<file path="src/rtl/run_controller_pkg.sv">
// Shared controller state encoding and default widths for the run controller
// and the processor it sequences.
package run_controller_pkg;

  typedef enum logic [1:0] {
    IDLE   = 2'd0,
    RUN    = 2'd1,
    STEP   = 2'd2,
    HALTED = 2'd3
  } run_state_e;

  localparam int DEF_IA_W  = 5;
  localparam int DEF_CNT_W = 8;

endpackage

</file>
<file path="src/rtl/run_controller_sat_counter.sv">
// Saturating up-counter with enable and synchronous clear; clear wins over enable.
module sat_counter #(
  parameter int W = 8
) (
  input  logic         clk,
  input  logic         clr_i,
  input  logic         en_i,
  output logic [W-1:0] count_o
);

  logic [W-1:0] count_q;
  logic [W-1:0] count_d;

  always_comb begin
    count_d = count_q;
    if (en_i && (count_q != {W{1'b1}})) begin
      count_d = count_q + 1'b1;
    end
  end

  always_ff @(posedge clk) begin
    if (clr_i) begin
      count_q <= '0;
    end else begin
      count_q <= count_d;
    end
  end

  assign count_o = count_q;

endmodule

</file>
<file path="src/rtl/run_controller.sv">
// Run/step/stop sequencer for a single-cycle processor: owns the PC register,
// gates commits and data-memory writes, and counts retired instructions.
//
// state  | meaning
// IDLE   | paused, waiting for a run or step request
// RUN    | committing one instruction per cycle until stop or HALT
// STEP   | committing exactly one instruction, then back to IDLE
// HALTED | HALT reached; PC parked on the HALT address until reset
module run_controller
  import run_controller_pkg::*;
#(
  parameter int IA_W  = DEF_IA_W,
  parameter int CNT_W = DEF_CNT_W
) (
  input  logic             clk,
  input  logic             reset,
  input  logic             runReq,
  input  logic             stepReq,
  input  logic             stopReq,
  input  logic [IA_W-1:0]  nextInstructionAddress,
  input  logic             halt,
  input  logic             memWrite,
  output logic [IA_W-1:0]  currentInstructionAddress,
  output logic             cpuEnable,
  output logic             memWriteEn,
  output logic [1:0]       state,
  output logic [CNT_W-1:0] retiredCount
);

  run_state_e      state_q;
  run_state_e      state_d;
  logic [IA_W-1:0] pc_q;

  // Reset forces the enable low in the same cycle so a reset mid-RUN cannot commit.
  assign cpuEnable  = !reset && ((state_q == RUN) || (state_q == STEP)) && !halt;
  assign memWriteEn = memWrite && cpuEnable;

  always_comb begin
    state_d = state_q;
    unique case (state_q)
      IDLE: begin
        if (stopReq) begin
          state_d = IDLE;
        end else if (runReq) begin
          state_d = RUN;
        end else if (stepReq) begin
          state_d = STEP;
        end
      end
      RUN: begin
        if (halt) begin
          state_d = HALTED;
        end else if (stopReq) begin
          state_d = IDLE;
        end
      end
      STEP: begin
        state_d = halt ? HALTED : IDLE;
      end
      HALTED: begin
        state_d = HALTED;
      end
      default: begin
        state_d = IDLE;
      end
    endcase
  end

  always_ff @(posedge clk) begin
    if (reset) begin
      state_q <= IDLE;
      pc_q    <= '0;
    end else begin
      state_q <= state_d;
      if (cpuEnable) begin
        pc_q <= nextInstructionAddress;
      end
    end
  end

  sat_counter #(
    .W(CNT_W)
  ) u_retired (
    .clk     (clk),
    .clr_i   (reset),
    .en_i    (cpuEnable),
    .count_o (retiredCount)
  );

  assign state                     = state_q;
  assign currentInstructionAddress = pc_q;

endmodule

</file>
<file path="config.mk">
export PLATFORM = asap7
export DESIGN_NAME = run_controller
export DESIGN_NICKNAME = d
export VERILOG_FILES = /design/src/rtl/run_controller_pkg.sv /design/src/rtl/run_controller_sat_counter.sv /design/src/rtl/run_controller.sv
export SDC_FILE = /design/constraint.sdc
export NUM_CORES = 1
export LEC_CHECK = 0
export BUFFER_PORTS_ARGS = -buffer_cell BUFx2_ASAP7_75t_R
export CORE_ASPECT_RATIO = 0.75
export CORE_MARGIN = 0.5
export CORE_UTILIZATION = 46
export CORNER = TC
export DETAILED_ROUTE_END_ITERATION = 7
export PLACE_DENSITY = 0.79
export SETUP_SLACK_MARGIN = 20.0
export SLEW_MARGIN = 5
export SYNTH_ARGS = -nofsm -noshare
export SYNTH_HDL_FRONTEND = slang
export SYNTH_SLANG_ARGS = --single-unit
</file>
<file path="constraint.sdc">
# times in ps, capacitances in fF
create_clock -name clk -period 235 [get_ports clk]
set_input_delay 11.75 -clock clk [delete_from_list [all_inputs] [get_ports clk]]
set_output_delay 11.75 -clock clk [all_outputs]
set_load 2 [all_outputs]
</file>
-- Word level (Yosys, flattened, before mapping)
Index checks and enable logic that the tools add are counted.
- equality and inequality tests: 6
- add/subtract/negate cells: 1
- reduce and logical (&&, ||, !) cells: 9
- muxes and demuxes: 7
- operator list (kind ; count):
    $mux W2 ; 6
    $add A8 B1 Y8 const B ; 1
    $ne A8 B8 Y1 const B ; 1
    $pmux W2 S4 ; 1
    $eq A2 B2 Y1 const B ; 2
    $logic_and A1 B1 Y1 ; 4
    $ne A4 B4 Y1 const B ; 1
    $ne A3 B3 Y1 const B ; 1
    $eq A2 B1 Y1 const B ; 1
    $logic_not A1 Y1 ; 2
    $logic_not A2 Y1 ; 1
    $reduce_and A2 Y1 ; 1
    $logic_or A1 B1 Y1 ; 1
- input bits: 12
- register bits after elaboration: 15
- word-level logic and storage cells: 26

-- Depth between registers and ports, before layout
Gate-level depths: netlist of run 1.
- depth in word-level cells: 5
- gate-level depth with buffers: 6
- depth with buffers taken out: 5

-- Cells and area by module
From an unflattened synthesis of run 1, not the netlist that was laid out.
- cell total of the unflattened synthesis: 90
- area total of the unflattened synthesis: 10.833 um^2
- modules (own cells, without submodules) (module ; area each (um^2) ; cells an instance ; sequential area each (um^2) ; instances):
    sat_counter ; 5.584 ; 45 ; 2.333 ; 1
    run_controller ; 5.249 ; 45 ; 2.041 ; 1

-- Least setup slack after synthesis of run 1
OpenSTA, ideal clock, no wires.
- path type: register to register
- from: register state_q[0], in the netlist state[0]
- to: register u_retired.count_q[1], in the netlist u_retired.count_o[1]
- library setup time: 20.3 ps
- slack: 12.7 ps
- arrival: 202.0 ps
- stages on the path, launching flop included: 7
- path buffers: 1
- cells stage by stage: DFFHQNx1 XNOR2x1 OR2x4 BUFx6f INVx4 AO21x1 AND3x1
- longest elaborated chain between the ends: 5
- elaborated cells between the ends (all ways): 6
- classes of those cells: eq/ne (2); reduce/logical (4)
- ends and longest elaborated chain (what ; line ; source):
    start, declared ; run_controller.sv:30 ; run_state_e state_q;
    start signal, assigned ; run_controller.sv:74 ; state_q <= state_d;
    $eq A2 B1 Y1 / $eq A2 B2 Y1 (equally long branches) ; run_controller.sv:35 ; assign cpuEnable = !reset && ((state_q == RUN) || (state_q == STEP)) && !halt;
    $logic_or A1 B1 Y1 * ; run_controller.sv:35 ;
    $logic_and A1 B1 Y1 * (2 in a row) ; run_controller.sv:35 ;
    net cpuEnable ; run_controller.sv:24 ; output logic cpuEnable,
    $logic_and A1 B1 Y1 * ; run_controller_sat_counter.sv:16 ; if (en_i && (count_q != {W{1'b1}})) begin
    end signal, assigned ; run_controller_sat_counter.sv:25 ; count_q <= count_d;
    end, declared ; run_controller_sat_counter.sv:11 ; logic [W-1:0] count_q;
The timed path passes the listed nets; every way through them passes the cells marked *.
A chain may end at the register's enable or synchronous reset.

-- Worst setup path after layout of run 1
- from: register state_q[0], in the netlist state[0]
- to: output port memWriteEn
- longest elaborated chain between the ends: 5
- elaborated cells between the ends (all ways): 6
- classes of those cells: eq/ne (2); reduce/logical (4)
- ends and longest elaborated chain (what ; line ; source):
    $eq A2 B1 Y1 / $eq A2 B2 Y1 (equally long branches) ; run_controller.sv:35 ;
    $logic_or A1 B1 Y1 * ; run_controller.sv:35 ;
    $logic_and A1 B1 Y1 * (2 in a row) ; run_controller.sv:35 ;
    $logic_and A1 B1 Y1 * ; run_controller.sv:36 ; assign memWriteEn = memWrite && cpuEnable;
    end, declared ; run_controller.sv:25 ; output logic memWriteEn,
Every way passes the cells marked *; elsewhere a longest branch is shown, timed or not.

==> results of run 1 <==
## layer usage
layer	vias to the layer above	track usage	routed length (um)
M5	0	0.0368	7
M7	-	0	0
M6	0	0	0
M3	56	0.170	103
M1	384	-	-
M4	18	0.0230	15
M2	486	0.182	86
## area by class of cell
| cell class | count | area (um2) | share of cell area |
|---|---|---|---|
| Multi-Input combinational cell | 49 | 4.94 | 0.323 |
| Timing Repair Buffer | 48 | 3.76 | 0.245 |
| Sequential cell | 15 | 4.37 | 0.285 |
| Inverter | 20 | 0.948 | 0.0618 |
| Tap cell | 30 | 0.875 | 0.0571 |
| Clock buffer | 4 | 0.423 | 0.0276 |
## cell usage after synthesis (all sizes together)
library cell / count
INV: 20
DFFHQN: 15
AO21: 11
AND3: 9
OA211: 5
NOR2: 4
OR4: 4
OR2: 3
OR3: 3
AOI21: 2
BUF: 2
AND2: 1
AND4: 1
NAND2: 1
NOR3: 1
OA21: 1
OAI21: 1
OR5: 1
XNOR2: 1
## what timing repair did
| action | 4_1_cts | 5_1_grt |
|---|---|---|
| endpoints found under the setup margin | 7 | 7 |
| hold buffers | 7 | 0 |
| endpoints found under the hold margin | 7 | 0 |
| pin swaps | 4 | 5 |
| setup buffers | 7 | 3 |
| resized for setup | 5 | 0 |
## cell families (layout without fill, tap and decap cells)
group,count (synthesis),after routing,synth area share
AO/OA/AOI/OAI,20,20,0.193
XOR/XNOR,1,1,0.0169
buffers and inverters,22,72,0.110
flip-flops,15,15,0.423
AND/OR/NAND/NOR,28,28,0.257
## worst min path at each step
stage | startpoint | endpoint | slack [ps] | depth (start not counted)
floorplan | reset | u_retired.count_o[7] | 6 | 1
finish | nextInstructionAddress[0] | currentInstructionAddress[0] | 2 | 3
detailed placement | reset | u_retired.count_o[7] | 31 | 2
global placement | reset | u_retired.count_o[7] | 32 | 2
global route | nextInstructionAddress[0] | currentInstructionAddress[0] | 0.3 | 3
CTS | nextInstructionAddress[1] | currentInstructionAddress[1] | 0.8 | 3
## worst min-delay path, delay by kind of cell
family / cells / cell delay (ps)
buf+inv: 2 / 32
compound gates: 1 / 19
## cell usage in the layout, fill, tap and decap left out, drive strengths merged
master	Yosys	layout
OR5	1	1
AND2	1	1
AND3	9	9
DFFHQN	15	15
OR4	4	4
OR2	3	3
AND4	1	1
INV	20	20
OAI21	1	1
OA21	1	1
XNOR2	1	1
AO21	11	11
OA211	5	5
AOI21	2	2
NOR2	4	4
NAND2	1	1
NOR3	1	1
BUF	2	52
OR3	3	3
## sequential cells by signal, summed over array words and instances, names as in the netlist
name	cells
state	2
u_retired.count_o	8
currentInstructionAddress	5
## power breakdown
part	switching, mW	internal (mW)	total (mW)	leakage (nW)
sequential	0.00169	0.0802	0.0819	3.31
clock	0.0253	0.0309	0.0562	0.512
combinational	0.0157	0.0188	0.0345	12.0
total	0.0427	0.130	0.173	15.8
## per-stage QoR
step,power (mW),hold slack (ps)
2_1_floorplan,0.103,6.46
3_3_place_gp,0.111,31.5
3_5_place_dp,0.111,31.3
4_1_cts,0.172,0.785
5_1_grt,0.176,0.331
6_report,0.173,1.66
==> impl_metrics.env, run 1 <==
export IMPL_worst_slew_pin_slew_ps=79.7
export IMPL_crit_chain="XNOR2x1, OR2x6, INVx6, AND2x4, BUFx6f"
export IMPL_syn2layout_area_growth_pct=48.2
export IMPL_insertedDiodeCount=0
export IMPL_setup_worst_path_end="memWriteEn"
export IMPL_ys_warnings_count=1
export IMPL_gp_congestion=0.488
export IMPL_grt_use_total=0.0844
export IMPL_final_cell_area_um2=15.3
export IMPL_crit_slowest_cell="DFFHQNx1"
export IMPL_grt_pass1_vias=885
export IMPL_worstSetupEndpointType="output pin"
export IMPL_die_h_um=5.11
export IMPL_r2r_end="u_retired.count_o[0]"
export IMPL_syn_inst=86
export IMPL_overflow=0
export IMPL_drc=0
export IMPL_cap_viol_max_count=0
export IMPL_routedWlPerCell_um=1.28
export IMPL_path_max_fanout=4
export IMPL_syn_area_um2=10.3
export IMPL_rsz0062_at_grt="yes"
export IMPL_initial_core_util=0.473
export IMPL_dp_slack_ps=6.49
export IMPL_vias_per_cell=5.69
export IMPL_place_area_um2=13.3
export IMPL_path_delay_family="flip-flops"
export IMPL_ys_ff_latch=15
export IMPL_arrival_ps=216
export IMPL_worstReg2RegStart="state[1]"
export IMPL_drtIter0Drc=7
export IMPL_utilization=0.701
export IMPL_fmax_ghz=4.40
export IMPL_hp_class="primary input to flop"
export IMPL_ir_drop_v=0.00414
export IMPL_seq_area_frac_synth=0.423
export IMPL_clock_skew_ps=3.54
export IMPL_synth_nets=98
export IMPL_first_pass_iters=3
export IMPL_fin_crit_sh=0.968
export IMPL_synth_avg_cell_area_um2=0.120
export IMPL_cts_tree="done"
export IMPL_required_ps=223
export IMPL_grt_max_degree=13
export IMPL_rrSetupSlack_ps=13
export IMPL_setup_worst_path_start="state[0]"
export IMPL_setup_ws_ps=7.60
export IMPL_hpwl_um=145
export IMPL_wirelength_um=213
export IMPL_htree_levels=1
export IMPL_fin_tns_setup_ps=0
export IMPL_setup_viol=0
export IMPL_row_count=15
export IMPL_critPathBufInv=2
export IMPL_io_pin_count=29
export IMPL_status="complete, no violations"
export IMPL_dp_cells=145
export IMPL_hold_violations=0
export IMPL_dr_total_vias=944
export IMPL_grt_pass1_wl_um=343
export IMPL_cts_buffers=3
export IMPL_path_class="flop to output pin"
export IMPL_drv_slew=0
export IMPL_ant_nets=0
export IMPL_dieWidth_um=6.47
export IMPL_netlist_area_leader_share=0.423
export IMPL_crit_path_start_kind="flop"
export IMPL_dieArea_um2=33.0
export IMPL_clk_pin_slew_worst_paths_ps=29
export IMPL_worst_path_stages=5
export IMPL_core_um2=21.9
export IMPL_io_buffers=28
export IMPL_fill_cells=115
export IMPL_cts_buffer_depth=2
export IMPL_synth_top_area_cell="DFFHQNx1"
export IMPL_finalCriticalPeriod_ps=227
export IMPL_drive_gt1_frac=0.463
export IMPL_root_buffer="BUFx2"
export IMPL_reg2reg_depth=5
export IMPL_nets=149
export IMPL_insertion_delay_ps=44
export IMPL_slowest_delay_ps=64
export IMPL_clock_sinks=15
export IMPL_p_leak_nw=15.8
export IMPL_slew_headroom=0.751
export IMPL_synthTopCellsByArea="DFFHQNx1 42%, AO21x1 9.3%, INVx1 8.0%, AND3x1 7.6%, OA211x2 5.6%"
export IMPL_cellPowerDensity_nw_per_um2=11300
export IMPL_ys_types=22
export IMPL_final_cells=166
Note: power is estimated with default switching activity, not from simulation.
==> run 2: changes to the inputs <==
--- a/config.mk
+++ b/config.mk
@@ -6,6 +6,7 @@
 export NUM_CORES = 1
 export LEC_CHECK = 0
 export BUFFER_PORTS_ARGS = -buffer_cell BUFx2_ASAP7_75t_R
+export CAP_MARGIN = 20
 export CORE_ASPECT_RATIO = 0.75
 export CORE_MARGIN = 0.5
 export CORE_UTILIZATION = 46
==> constraint.sdc (replaced) <==
# times in ps, capacitances in fF
create_clock -name clk -period 240 [get_ports clk]
set_input_delay 12 -clock clk [delete_from_list [all_inputs] [get_ports clk]]
set_output_delay 12 -clock clk [all_outputs]
set_load 2 [all_outputs]
==> run 2 against run 1 <==
Sequential power shrank 2%; non-clock buffer count shrank 1; first-iteration DRC count grew 29%; cell count shrank 0.60%; critical path depth is the same; flip-flop and latch count is the same; count of clock-buffer cells in the layout is the same; clock skew shrank 0.63 ps; critical path type unchanged; critical endpoint unchanged; largest cell class unchanged; largest power group unchanged; highest routed layer unchanged.
==> impl_metrics.env, run 2 (synthesis gave the netlist of run 1 again) <==
export IMPL_status="complete, no violations"
export IMPL_setup_viol=0
export IMPL_fmax_ghz=4.46
export IMPL_final_cell_mix="38 x BUFx2, 19 x INVx1, 15 x DFFHQNx1"
export IMPL_p_leak_nw=15.3
export IMPL_core_um2=21.9
export IMPL_ir_drop_v=0.00439
export IMPL_clk_pin_slew_worst_paths_ps=27
export IMPL_combPwrFrac=0.223
export IMPL_wirelength_um=203
export IMPL_worst_slew_pin_slew_ps=76.2
export IMPL_syn2layout_area_growth_pct=46.1
export IMPL_clock_skew_ps=2.91
export IMPL_gp_congestion=0.488
export IMPL_finalCriticalPeriod_ps=224
export IMPL_grt_pass1_wl_um=343
export IMPL_crit_path_start_kind="flop"
export IMPL_p_int_uw=115
export IMPL_dp_slack_ps=10.5
export IMPL_wl_m3_um=99
export IMPL_fin_crit_sh=0.935
export IMPL_hpwl_um=144
export IMPL_m4WireLength_um=17
export IMPL_dieWidth_um=6.47
export IMPL_grt_use_total=0.0854
export IMPL_drtIter0Drc=9
export IMPL_worstSetupEndpointType="output pin"
export IMPL_root_buffer="BUFx2"
export IMPL_first_pass_iters=2
export IMPL_switching_share=0.260
export IMPL_hp_class="primary input to flop"
export IMPL_cap_viol_max_count=0
export IMPL_final_common_cell="BUFx2"
export IMPL_row_count=15
export IMPL_io_buffers=28
export IMPL_setup_ws_ps=15.6
export IMPL_drive_gt1_frac=0.459
export IMPL_dieArea_um2=33.0
export IMPL_p_switching_uw=40.3
export IMPL_dr_total_vias=935
export IMPL_insertion_delay_ps=43
export IMPL_cts_tree="done"
export IMPL_insertedDiodeCount=0
export IMPL_clock_sinks=15
export IMPL_cellPowerDensity_nw_per_um2=10300
export IMPL_htree_levels=1
export IMPL_grt_pass1_vias=893
export IMPL_required_ps=228
export IMPL_ant_nets=0
export IMPL_finalPower_uw=155
export IMPL_nets=148
export IMPL_slew_headroom=0.762
export IMPL_largest_reg_flops=8
export IMPL_drv_slew=0
export IMPL_path_class="flop to output pin"
export IMPL_wl_m2_um=77
export IMPL_cts_buffers=3
export IMPL_arrival_ps=212
export IMPL_hold_violations=0
export IMPL_utilization=0.691
export IMPL_die_h_um=5.11
export IMPL_rsz0062_at_grt="yes"
export IMPL_cts_buffer_depth=2
export IMPL_fill_cells=110
export IMPL_overflow=0
export IMPL_power_sequential_fraction=0.517
export IMPL_path_max_fanout=4
export IMPL_io_pin_count=29
export IMPL_grt_max_degree=13
export IMPL_initial_core_util=0.473
export IMPL_routedWlPerCell_um=1.23
export IMPL_fin_tns_setup_ps=0
export IMPL_vias_per_cell=5.67
export IMPL_clkPwrFrac=0.260
export IMPL_drc=0
run 2: cell types whose count changed in the layout (fill, tap and decap cells not counted), sizes merged:
cell,previous run,this run
BUF,52,51
run 2: worst paths after layout:
kind / slack, ps / cells after the start / to / from
setup / recovery: 16 / 5 / memWriteEn / state[1]
hold / removal: 4 / 3 / currentInstructionAddress[0] / nextInstructionAddress[0]
setup reg to reg: 20 / 5 / u_retired.count_o[0] / state[1]
hold reg to reg: 59 / 1 / u_retired.count_o[7] / u_retired.count_o[7]
run 2: area by class of cell:
type                            count  area [um2]  share of cell area
Clock buffer                        4       0.292              0.0193
Tap cell                           30       0.875              0.0579
Timing Repair Buffer               47        3.67               0.243
Multi-Input combinational cell     49        4.94               0.327
Sequential cell                    15        4.37               0.290
Inverter                           20       0.948              0.0627
run 2: worst max-delay path, stage by stage (launching register included):
cell and delay (ps):
DFFHQNx1 62, XNOR2x1 32, OR2x6 32, INVx6 9, AND2x4 18, BUFx6f 15
run 2: metrics by stage:
stage / hold WS [ps] / area (um2) / std cells
3_3_place_gp: 31.8 / 13.3 / 145
5_1_grt: 2.06 / 15.1 / 165
3_5_place_dp: 32.0 / 13.3 / 145
2_1_floorplan: 6.71 / 10.4 / 86
6_report: 3.58 / 15.1 / 165
4_1_cts: 3.59 / 14.9 / 163
run 2: power groups by stage:
stage	logic (mW)	clock network, mW	registers, mW
2_1_floorplan	0.0171	0	0.0836
3_3_place_gp	0.0252	0	0.0836
3_5_place_dp	0.0255	0	0.0837
4_1_cts	0.0330	0.0400	0.0801
5_1_grt	0.0360	0.0423	0.0803
6_report	0.0346	0.0402	0.0801
run 2: routing by layer:
layer	GRT usage	vias up	share of wire
M6	0	0	0
M7	0	-	0
M4	0.0358	18	0.084
M1	-	382	-
M3	0.175	55	0.49
M2	0.172	480	0.38
M5	0.0353	0	0.039
run 2: repair_timing:
action | in CTS | in global routing
setup buffers | 7 | 2
gates resized for setup | 5 | 0
hold buffers | 7 | 0
hold endpoints to repair | 7 | 0
endpoints found under the setup margin | 4 | 5
pin swaps | 4 | 3
